### config.mk
export PLATFORM = asap7
export DESIGN_NAME = data_out_controller_flat
export DESIGN_NICKNAME = d
export VERILOG_FILES = /design/src/rtl/i2c_slave_pkg.sv /design/src/rtl/data_out_controller_if.sv /design/src/rtl/data_out_shift_reg.sv /design/src/rtl/data_out_controller.sv /design/src/flat_wrapper.sv
export SDC_FILE = /design/constraint.sdc
export NUM_CORES = 1
export LEC_CHECK = 0
export ABC_AREA = 1
export BUFFER_PORTS_ARGS = -buffer_cell BUFx2_ASAP7_75t_R
export CAP_MARGIN = 5
export CORE_ASPECT_RATIO = 0.5
export CORE_MARGIN = 1
export CORE_UTILIZATION = 58
export CORNER = TC
export CTS_CLUSTER_SIZE = 12
export DETAILED_ROUTE_END_ITERATION = 8
export PLACE_DENSITY = 0.86
export REMOVE_ABC_BUFFERS = 1
export SKIP_LAST_GASP = 1
export SLEW_MARGIN = 20
export SYNTH_ARGS = -nofsm -noshare
export SYNTH_HDL_FRONTEND = slang
export SYNTH_SLANG_ARGS = --single-unit
### constraint.sdc
# times in ps, capacitances in fF
create_clock -name FPGA_clk -period 300 [get_ports FPGA_clk]
set_input_delay 15 -clock FPGA_clk [delete_from_list [all_inputs] [get_ports FPGA_clk]]
set_output_delay 15 -clock FPGA_clk [all_outputs]
set_load 2 [all_outputs]
### src/rtl/i2c_slave_pkg.sv
// Shared types and constants for the I2C slave datapath.
// Holds the transmit-engine state encoding and bus-level constants.
package i2c_slave_pkg;

   typedef enum logic [2:0] {
      IDLE,
      SHIFT,
      ACK_WAIT,
      ACK_HOLD,
      DONE
   } data_out_state_t;

   localparam logic       I2C_ACK   = 1'b0;
   localparam logic       I2C_NACK  = 1'b1;
   localparam logic [7:0] IDLE_BYTE = 8'hFF;

endpackage

### src/rtl/data_out_controller_if.sv
// Bus bundle between the I2C read-data engine and its surroundings.
// The slave modport is the engine's view; master is the driving environment.
interface data_out_controller_if #(
   parameter int NUM_BYTES = 6
);
   localparam int CNT_W = $clog2(NUM_BYTES + 1);

   logic                      SCL;
   logic                      SCL_prev;
   logic                      SDA;
   logic                      SDA_prev;
   logic                      enable;
   logic [NUM_BYTES-1:0][7:0] tx_data;
   logic                      sda_oe;
   logic [CNT_W-1:0]          byte_count;
   logic                      nack_received;
   logic                      done;

   modport slave (
      input  SCL, SCL_prev, SDA, SDA_prev, enable, tx_data,
      output sda_oe, byte_count, nack_received, done
   );

   modport master (
      output SCL, SCL_prev, SDA, SDA_prev, enable, tx_data,
      input  sda_oe, byte_count, nack_received, done
   );

endinterface

### src/rtl/data_out_shift_reg.sv
// 8-bit load/shift-left register feeding the SDA output path.
// Exposes the current MSB and the bit that becomes MSB after the next shift.
module data_out_shift_reg
   import i2c_slave_pkg::*;
(
   input  logic       clk,
   input  logic       rst_n,
   input  logic       load_i,
   input  logic [7:0] load_val_i,
   input  logic       shift_i,
   output logic       msb_o,
   output logic       next_msb_o
);

   logic [7:0] shift_q;
   logic [7:0] shift_d;

   // NOTE: default assignment first so every path assigns shift_d; no latch.
   always_comb begin
      shift_d = shift_q;
      if (load_i) begin
         shift_d = load_val_i;
      end else if (shift_i) begin
         shift_d = {shift_q[6:0], 1'b1};
      end
   end

   // NOTE: non-blocking in clocked logic so all registers update together.
   always_ff @(posedge clk) begin
      if (!rst_n) begin
         shift_q <= IDLE_BYTE;
      end else begin
         shift_q <= shift_d;
      end
   end

   assign msb_o      = shift_q[7];
   assign next_msb_o = shift_q[6];

endmodule

### src/rtl/data_out_controller.sv
// I2C slave transmit engine for master reads: shifts preloaded bytes onto SDA MSB first.
// Define DATA_OUT_WRAP_EN to wrap the byte index to 0 after the last byte instead of sending 0xFF.
module data_out_controller
   import i2c_slave_pkg::*;
#(
   parameter int NUM_BYTES = 6
) (
   input  logic                  FPGA_clk,
   input  logic                  rst,
   data_out_controller_if.slave  bus
);

   localparam int                CNT_W    = $clog2(NUM_BYTES + 1);
   localparam logic [CNT_W-1:0] IDX_LAST = CNT_W'(NUM_BYTES - 1);
   localparam logic [CNT_W-1:0] IDX_END  = CNT_W'(NUM_BYTES);
`ifdef DATA_OUT_WRAP_EN
   localparam logic [CNT_W-1:0] IDX_AFTER_LAST = '0;
`else
   localparam logic [CNT_W-1:0] IDX_AFTER_LAST = IDX_END;
`endif

   data_out_state_t           state_q, state_d;
   logic [2:0]                bit_cnt_q, bit_cnt_d;
   logic [CNT_W-1:0]          byte_idx_q, byte_idx_d;
   logic [CNT_W-1:0]          byte_count_q, byte_count_d;
   logic                      sda_oe_q, sda_oe_d;
   logic                      nack_q, nack_d;
   logic                      done_q, done_d;
   logic [NUM_BYTES-1:0][7:0] tx_mem_q;

   logic                      fall, rise, stop;
   logic                      tx_capture;
   logic                      shift_load, shift_en;
   logic [7:0]                load_val;
   logic                      msb, next_msb;
   logic [CNT_W-1:0]          nxt_idx;

   assign fall = bus.SCL_prev & ~bus.SCL;
   assign rise = ~bus.SCL_prev & bus.SCL;
   assign stop = bus.SCL & bus.SCL_prev & bus.SDA & ~bus.SDA_prev;

   data_out_shift_reg u_shift (
      .clk        (FPGA_clk),
      .rst_n      (rst),
      .load_i     (shift_load),
      .load_val_i (load_val),
      .shift_i    (shift_en),
      .msb_o      (msb),
      .next_msb_o (next_msb)
   );

   always_comb begin
      state_d      = state_q;
      bit_cnt_d    = bit_cnt_q;
      byte_idx_d   = byte_idx_q;
      byte_count_d = byte_count_q;
      sda_oe_d     = sda_oe_q;
      nack_d       = nack_q;
      done_d       = done_q;
      tx_capture   = 1'b0;
      shift_load   = 1'b0;
      shift_en     = 1'b0;
      load_val     = IDLE_BYTE;
      nxt_idx      = (byte_idx_q >= IDX_LAST) ? IDX_AFTER_LAST : byte_idx_q + CNT_W'(1);

      if (state_q != IDLE && stop) begin
         sda_oe_d = 1'b0;
         done_d   = 1'b1;
         state_d  = DONE;
      end else if (state_q != IDLE && !bus.enable) begin
         sda_oe_d = 1'b0;
         state_d  = IDLE;
      end else begin
         unique case (state_q)
            IDLE: begin
               if (bus.enable) begin
                  tx_capture   = 1'b1;
                  shift_load   = 1'b1;
                  load_val     = bus.tx_data[0];
                  sda_oe_d     = ~bus.tx_data[0][7];
                  bit_cnt_d    = 3'd7;
                  byte_idx_d   = '0;
                  byte_count_d = '0;
                  nack_d       = 1'b0;
                  done_d       = 1'b0;
                  state_d      = SHIFT;
               end
            end
            SHIFT: begin
               if (fall && bit_cnt_q != 3'd0) begin
                  shift_en  = 1'b1;
                  sda_oe_d  = ~next_msb;
                  bit_cnt_d = bit_cnt_q - 3'd1;
               end else if (fall) begin
                  sda_oe_d = 1'b0;
                  state_d  = ACK_WAIT;
               end
            end
            ACK_WAIT: begin
               if (rise && bus.SDA == I2C_ACK) begin
                  if (byte_count_q != IDX_END) byte_count_d = byte_count_q + CNT_W'(1);
                  byte_idx_d = nxt_idx;
                  shift_load = 1'b1;
                  load_val   = (nxt_idx < IDX_END) ? tx_mem_q[nxt_idx] : IDLE_BYTE;
                  state_d    = ACK_HOLD;
               end else if (rise) begin
                  nack_d  = 1'b1;
                  done_d  = 1'b1;
                  state_d = DONE;
               end
            end
            ACK_HOLD: begin
               // sda_oe stays released through the ACK high phase; drive only after the fall.
               if (fall) begin
                  sda_oe_d  = ~msb;
                  bit_cnt_d = 3'd7;
                  state_d   = SHIFT;
               end
            end
            DONE: begin
               sda_oe_d = 1'b0;
            end
            default: begin
               state_d = IDLE;
            end
         endcase
      end
   end

   always_ff @(posedge FPGA_clk) begin
      if (!rst) begin
         state_q      <= IDLE;
         bit_cnt_q    <= 3'd0;
         byte_idx_q   <= '0;
         byte_count_q <= '0;
         sda_oe_q     <= 1'b0;
         nack_q       <= 1'b0;
         done_q       <= 1'b0;
      end else begin
         state_q      <= state_d;
         bit_cnt_q    <= bit_cnt_d;
         byte_idx_q   <= byte_idx_d;
         byte_count_q <= byte_count_d;
         sda_oe_q     <= sda_oe_d;
         nack_q       <= nack_d;
         done_q       <= done_d;
      end
   end

   // NOTE: the byte store is not reset; it is always written on leaving IDLE before use.
   always_ff @(posedge FPGA_clk) begin
      if (tx_capture) tx_mem_q <= bus.tx_data;
   end

   assign bus.sda_oe        = sda_oe_q;
   assign bus.byte_count    = byte_count_q;
   assign bus.nack_received = nack_q;
   assign bus.done          = done_q;

endmodule
### src/flat_wrapper.sv
// flat-port wrapper written by rule: the top's interface ports become plain ports
module data_out_controller_flat import i2c_slave_pkg::*;
#(
   parameter int NUM_BYTES = 6
)
  (FPGA_clk, rst, bus_SCL, bus_SCL_prev, bus_SDA, bus_SDA_prev, bus_enable, bus_tx_data, bus_sda_oe, bus_byte_count, bus_nack_received, bus_done);
  data_out_controller_if #(.NUM_BYTES(NUM_BYTES)) bus_i ();
  input  logic FPGA_clk;
  input  logic rst;
  input wire logic [$bits(bus_i.SCL)-1:0] bus_SCL;
  input wire logic [$bits(bus_i.SCL_prev)-1:0] bus_SCL_prev;
  input wire logic [$bits(bus_i.SDA)-1:0] bus_SDA;
  input wire logic [$bits(bus_i.SDA_prev)-1:0] bus_SDA_prev;
  input wire logic [$bits(bus_i.enable)-1:0] bus_enable;
  input wire logic [$bits(bus_i.tx_data)-1:0] bus_tx_data;
  output wire logic [$bits(bus_i.sda_oe)-1:0] bus_sda_oe;
  output wire logic [$bits(bus_i.byte_count)-1:0] bus_byte_count;
  output wire logic [$bits(bus_i.nack_received)-1:0] bus_nack_received;
  output wire logic [$bits(bus_i.done)-1:0] bus_done;
  assign bus_i.SCL = bus_SCL;
  assign bus_i.SCL_prev = bus_SCL_prev;
  assign bus_i.SDA = bus_SDA;
  assign bus_i.SDA_prev = bus_SDA_prev;
  assign bus_i.enable = bus_enable;
  assign bus_i.tx_data = bus_tx_data;
  assign bus_sda_oe = bus_i.sda_oe;
  assign bus_byte_count = bus_i.byte_count;
  assign bus_nack_received = bus_i.nack_received;
  assign bus_done = bus_i.done;
  data_out_controller #(.NUM_BYTES(NUM_BYTES)) u_core (.FPGA_clk(FPGA_clk), .rst(rst), .bus(bus_i));
endmodule
==> impl_metrics.yaml, run 1 <==
outcome:
  status: "finished with violations"
  failed_checks: "negative setup slack"
timing:
  max_slew.worst_pin.slew_ps: 287
  final_max_slew_viol_count: 0
  fmax_ghz: 2.79
  clock-skew-final_ps: 3.75
  finalSetupViolations: 23
  slew-limit-headroom: 0.102
  final.setup.tns_ps: -341
  final.min_clock_period_ps: 359
  layout_setup_ws_ps: -59.0
  timing.final.crit_share: 1.20
  grt_setup_unrepaired: "no"
  hold_violations: 0
floorplan:
  ios: 61
  die-height_um: 8.96
  dieArea_sq_um: 143
  fp.coreArea_sq_um: 93.7
  initial_core_util: 0.600
  number_of_placement_rows: 25
  die_w_um: 15.9
placement:
  preCtsSetupSlack_ps: 22.4
  post-dp-hpwl_um: 726
  count_of_input_and_output_buffers: 60
  dp.cells: 560
  gp_congestion: 0.557
logic_synthesis:
  synth_cell_types: 28
  ys_seq_elements: 65
  synth_sequential_area_ratio: 0.337
  synth_ff_type: "DFFHQNx1_ASAP7_75t_R"
  post_synth.cell_area_avg_sq_um: 0.122
  synth_warnings: 1
  ys_async_sr_fraction: 0
  mappedNetlistArea_sq_um: 56.2
  postSynthCellCount: 462
detailed_routing:
  dr_vias_cell: 6.40
  m4RoutedLength_um: 87
  m2_length_um: 399
  initialDrtViolationCount: 93
  first_pass_iters: 4
  drtAntennaViolNets: 0
  routed_wirelength_mm: 1.05
  drt_drc_violations_left: 0
  wl_per_cell_um: 1.57
  m3_wirelength_um: 513
  detailed_route_via_count: 4275
final_layout:
  most_common_cell_after_layout_fill_and_taps_aside: "BUFx2_ASAP7_75t_R"
  post_route_cells_drive_above_1_share: 0.348
  final_core_utilization: 0.745
  n_antenna_cell: 0
  layout.nets: 669
  final_cells: 668
  most-common-layout-cells: "BUFx2_ASAP7_75t_R, NOR2x1_ASAP7_75t_R, DFFHQNx1_ASAP7_75t_R"
  syn2layout_area_growth_pct: 24.2
worst_setup_path:
  cp-start-kind: "flip-flop"
  crit_path_max_fanout: 85
  worstReg2RegEnd: "u_core.bus.nack_received"
  reg2reg_slack_ps: -59
  cp_slowest_stage_delay_ps: 62
  arrival_ps: 407
  path_delay_family: "compound AO/OA/AOI/OAI gates"
  worst_path_most_repeated_cell: "OAI21x1_ASAP7_75t_R"
  critPathCaptureType: "flip-flop"
  crit_required_ps: 348
  critical_path_start_end_classification: "flip-flop to flip-flop"
  crit_chain: "BUFx3 > NAND2x2 > NOR2x1 > BUFx6f > OAI21x1 > OAI21x1 > AOI21x1"
  worst_reg2reg_startpoint: "u_core.state_q[0]"
  worst-path-buf-inv: 2
  timing.reg2reg.worst_path_depth: 7
  crit_slowest_cell: "OAI21x1_ASAP7_75t_R"
clock_network:
  clk-insertion-delay-late_ps: 62
  cts-root-buf: "BUFx4_ASAP7_75t_R"
  hold_buffers: 91
  post-cts-setup-buffer-count: 0
  cts_htree_levels: 3
  cts_made_buffers: 9
  ctsResizeCount: 0
  clock_pin_slew_of_the_registers_on_the_worst_case_setup_and_hold_paths_ps: 21
  cts.sinks: 65
  tritoncts: "built"
  clockBufferDepth: 2
power_and_ir_drop:
  static-leakage-power_nw: 56.2
  power-per-cell-area_nw_per_um2: 20600
  power_mw: 1.44
  ir_drop_mv: 5.55
grt:
  pin_count_of_the_biggest_net_entering_global_routing: 86
  grt_pass1_vias: 4151
  gr-usage-all-layers: 0.0991
  first_pass_grt_wire_length_mm: 1.79
  grt_remaining_overflow: 0
flow_run:
  maxCapViolCount: 0
hold_path:
  timing.hold.worst_path_depth: 5
  hold_end: "u_core.u_shift.shift_q[1]"
  worst_hold_path_startpoint: "bus_tx_data[1]"
  hold_class: "input port to flip-flop"
[how the worst max path moves through the flow]
| stage | startpoint | endpoint | slack (ps) | depth (start not counted) |
|---|---|---|---|---|
| floorplan | u_core.state_q[0] | u_core.u_shift.shift_q[7] | -281 | 7 |
| global placement | u_core.state_q[2] | u_core.u_shift.shift_q[7] | 26 | 8 |
| detailed placement | u_core.state_q[2] | u_core.u_shift.shift_q[7] | 22 | 8 |
| CTS | u_core.state_q[0] | u_core.bus.done | 18 | 7 |
| global route | u_core.state_q[0] | u_core.bus.nack_received | 6 | 7 |
| finish | u_core.state_q[0] | u_core.bus.nack_received | -59 | 7 |
[state kept, by name, summed over array words and instances (netlist names)]
| signal | cells |
|---|---|
| u_core.bit_cnt_q | 3 |
| u_core.bus.byte_count | 3 |
| u_core.bus.done | 1 |
| u_core.bus.nack_received | 1 |
| u_core.bus.sda_oe | 1 |
| u_core.byte_idx_q | 3 |
| u_core.state_q | 3 |
| u_core.tx_mem_q | 42 |
| u_core.u_shift.shift_q | 8 |
[kinds of logic after synthesis]
| kind of cell | count (synthesis) | share of synthesized area |
|---|---|---|
| DFF | 65 | 0.337 |
| buffers and inverters | 82 | 0.0843 |
| and+or+nand+nor | 164 | 0.288 |
| AOI/OAI and AO/OA | 148 | 0.282 |
| xor gates and xnor gates | 3 | 0.00856 |
[tightest hold or removal path, cell delays in order]
cell and delay, ps:
BUFx2_ASAP7_75t_R 16, NAND2x1_ASAP7_75t_R 14, NAND3x1_ASAP7_75t_R 12, NOR2x1_ASAP7_75t_R 13
OAI21x1_ASAP7_75t_R 10
[synth_stat cells (2+ instances only)]
cell	n	area, sq um
NOR3x1_ASAP7_75t_R	3	0.481
OR3x1_ASAP7_75t_R	2	0.175
AO21x1_ASAP7_75t_R	51	4.46
XNOR2x2_ASAP7_75t_R	2	0.321
BUFx6f_ASAP7_75t_R	4	0.583
NAND2x1_ASAP7_75t_R	30	2.62
AND3x1_ASAP7_75t_R	8	0.700
OAI22x1_ASAP7_75t_R	6	0.875
NAND3x2_ASAP7_75t_R	2	0.583
NOR2x1_ASAP7_75t_R	93	8.14
BUFx2_ASAP7_75t_R	20	1.46
NAND3x1_ASAP7_75t_R	13	2.08
INVx1_ASAP7_75t_R	52	2.27
OA21x2_ASAP7_75t_R	11	1.12
INVx2_ASAP7_75t_R	3	0.175
NAND2x2_ASAP7_75t_R	3	0.437
AND2x2_ASAP7_75t_R	8	0.700
OAI21x1_ASAP7_75t_R	43	5.02
DFFHQNx1_ASAP7_75t_R	65	19.0
AOI21x1_ASAP7_75t_R	35	4.08
[power breakdown]
group | total, mW | switching (mW) | leakage, nW | internal [mW]
combinational | 0.686 | 0.397 | 39.1 | 0.290
sequential | 0.546 | 0.0912 | 14.8 | 0.455
clock | 0.204 | 0.0903 | 2.40 | 0.114
total | 1.44 | 0.578 | 56.2 | 0.858
[stage by stage]
step | hold slack [ps] | cell area (sq um)
6_report | 3.57 | 69.8
5_1_grt | 0.0385 | 69.8
4_1_cts | 0.0111 | 69.7
3_5_place_dp | 39.1 | 61.1
3_3_place_gp | 36.4 | 61.1
2_1_floorplan | 15.5 | 54.1
[routing by layer]
metal,part of all wire,vias to the layer above,GRT usage
M1,-,1794,-
M2,0.38,2219,0.213
M3,0.49,204,0.200
M4,0.083,58,0.0326
M5,0.049,0,0.0370
M6,0,0,0
M7,0,-,0
[area by class of cell]
cell class                 instances  area (sq um)
timing repair buffer             166          12.4
fill                             417          23.9
inverter                          57          2.61
multi-input combinational        315          32.5
tap                               50          1.46
sequential                        65          19.0
clock buffer                      15          1.88
(Power assumes the default switching activity.)
==> run 2, diff against run 1 <==
--- a/config.mk
+++ b/config.mk
@@ -10,11 +10,11 @@
 export CAP_MARGIN = 5
 export CORE_ASPECT_RATIO = 0.5
 export CORE_MARGIN = 1
-export CORE_UTILIZATION = 58
+export CORE_UTILIZATION = 52
 export CORNER = TC
 export CTS_CLUSTER_SIZE = 12
 export DETAILED_ROUTE_END_ITERATION = 8
-export PLACE_DENSITY = 0.86
+export PLACE_DENSITY = 0.82
 export REMOVE_ABC_BUFFERS = 1
 export SKIP_LAST_GASP = 1
 export SLEW_MARGIN = 20
==> constraint.sdc (replaced) <==
# times in ps, capacitances in fF
create_clock -name FPGA_clk -period 322 [get_ports FPGA_clk]
set_input_delay 16.1 -clock FPGA_clk [delete_from_list [all_inputs] [get_ports FPGA_clk]]
set_output_delay 16.1 -clock FPGA_clk [all_outputs]
set_load 2 [all_outputs]
==> run 2 against run 1 <==
Compared with the run above: the flow now finishes without violations; sequential share of layout area down 0.16 points; core utilization down 6.2 points; clock skew increased by 0.98 ps; combinational power decreased by 7.6%; clock power about the same; highest routed layer unchanged; worst setup slack improved by 80 ps.
==> impl_metrics.yaml, run 2 (synthesis gave the netlist of run 1 again) <==
floorplan:
  number_of_placement_rows: 26
  die_w_um: 16.7
  ios: 61
  initial_core_util: 0.547
  dieArea_sq_um: 156
  die-height_um: 9.35
  fp.coreArea_sq_um: 103
worst_setup_path:
  critPathCaptureType: "flip-flop"
  critical_path_start_end_classification: "flip-flop to flip-flop"
  cp-start-kind: "flip-flop"
  crit_required_ps: 374
  crit_path_max_fanout: 14
  arrival_ps: 353
timing:
  slew-limit-headroom: 0.535
  final.min_clock_period_ps: 301
  timing.final.crit_share: 0.934
  fmax_ghz: 3.33
  final_max_slew_viol_count: 0
  final.setup.tns_ps: 0
  grt_setup_unrepaired: "no"
  finalSetupViolations: 0
  max_slew.worst_pin.slew_ps: 149
  hold_violations: 0
  clock-skew-final_ps: 4.73
final_layout:
  layout.nets: 672
  register_ranked_first_by_flip_flop_count: "u_core.tx_mem_q"
  n_antenna_cell: 0
  largest_register_ff_count: 42
  post_route_cells_drive_above_1_share: 0.352
  fillers: 515
  final_core_utilization: 0.684
  biggestRegsByFlops: "u_core.tx_mem_q x42, u_core.u_shift.shift_q x8"
  syn2layout_area_growth_pct: 25.0
  most-common-layout-cells: "BUFx2_ASAP7_75t_R, NOR2x1_ASAP7_75t_R, DFFHQNx1_ASAP7_75t_R"
  most_common_cell_after_layout_fill_and_taps_aside: "BUFx2_ASAP7_75t_R"
placement:
  post-dp-hpwl_um: 729
  count_of_input_and_output_buffers: 60
  gp_congestion: 0.586
grt:
  grt.m3_usage: 0.172
  grt_pass1_vias: 4082
  gr-usage-all-layers: 0.0883
  first_pass_grt_wire_length_mm: 1.79
  most_used_layer_global_route: "M2"
  pin_count_of_the_biggest_net_entering_global_routing: 86
  gr-usage-m4: 0.0300
  grt_remaining_overflow: 0
  grt_use_m2: 0.191
clock_network:
  clock_pin_slew_of_the_registers_on_the_worst_case_setup_and_hold_paths_ps: 24
  cts-root-buf: "BUFx4_ASAP7_75t_R"
  cts_made_buffers: 9
  tritoncts: "built"
  cts.sinks: 65
  clockBufferDepth: 2
  hold_buffers: 94
  ctsResizeCount: 0
  cts_htree_levels: 3
  post-cts-setup-buffer-count: 0
  clk-insertion-delay-late_ps: 65
detailed_routing:
  detailed_route_via_count: 4248
  drt_drc_violations_left: 0
  drtAntennaViolNets: 0
  routed_wirelength_mm: 1.07
  first_pass_iters: 4
  dr_vias_cell: 6.30
  wl_per_cell_um: 1.58
  initialDrtViolationCount: 70
flow_run:
  maxCapViolCount: 0
power_and_ir_drop:
  internal_power_uw: 794
  static-leakage-power_nw: 56.6
  power_frac_comb: 0.469
  p_switching_uw: 558
  seq_power_share: 0.378
  share_clk_of_total_power: 0.153
  ir_drop_mv: 6.21
  switching_share: 0.413
  power-per-cell-area_nw_per_um2: 19300
  power_mw: 1.35
hold_path:
  hold_class: "input port to flip-flop"
outcome:
  status: "finished, final reports clean"
[run 2: final timing paths]
path | start | end | slack, ps | cells past startpoint
worst min-delay path | bus_tx_data[11] | u_core.tx_mem_q[11] | 4 | 4
worst max register to register | u_core.state_q[1] | u_core.bus.byte_count[0] | 21 | 7
worst min register to register | u_core.bus.nack_received | u_core.bus.nack_received | 63 | 3
worst max-delay path | u_core.state_q[1] | u_core.bus.byte_count[0] | 21 | 7
[run 2: cell type report]
| cell class | count | area (sq um) | share of cell area |
|---|---|---|---|
| Clock inverter | 5 | 0.525 | 0.00748 |
| Inverter | 57 | 2.61 | 0.0372 |
| Tap cell | 52 | 1.52 | 0.0216 |
| Sequential cell | 65 | 19.0 | 0.270 |
| Multi-Input combinational cell | 315 | 32.5 | 0.463 |
| Clock buffer | 11 | 1.56 | 0.0222 |
| Timing Repair Buffer | 169 | 12.6 | 0.179 |
[run 2: power by group through the flow]
stage | clock (mW) | combinational, mW | sequential [mW]
2_1_floorplan | 0 | 0.529 | 0.533
3_3_place_gp | 0 | 0.603 | 0.523
3_5_place_dp | 0 | 0.610 | 0.523
4_1_cts | 0.209 | 0.632 | 0.512
5_1_grt | 0.216 | 0.664 | 0.519
6_report | 0.207 | 0.634 | 0.512
[run 2: per-stage QoR]
| stage | setup slack [ps] | cell area [sq um] | std cells | hold slack, ps |
|---|---|---|---|---|
| 2_1_floorplan | -259 | 54.1 | 437 | 16.6 |
| 3_3_place_gp | 28.9 | 61.1 | 561 | 37.9 |
| 3_5_place_dp | 22.7 | 61.1 | 561 | 38.6 |
| 4_1_cts | 22.0 | 70.0 | 671 | 1.35 |
| 5_1_grt | 9.51 | 70.2 | 674 | 0.0275 |
| 6_report | 21.3 | 70.2 | 674 | 3.88 |
[run 2: worst max-delay path, stage by stage, from the launching register on]
cell and delay, ps:
DFFHQNx1_ASAP7_75t_R 93, INVx4_ASAP7_75t_R 28, NAND3x2_ASAP7_75t_R 37, OAI21x1_ASAP7_75t_R 25, NAND2x2_ASAP7_75t_R 40, INVx2_ASAP7_75t_R 25, AOI21x1_ASAP7_75t_R 16, OA21x2_ASAP7_75t_R 24
[run 2: metal layers]
metal	vias to the layer above	wire length (um)
M1	1802	-
M2	2180	407
M3	212	507
M4	54	92
M5	0	60
M6	0	0
M7	-	0
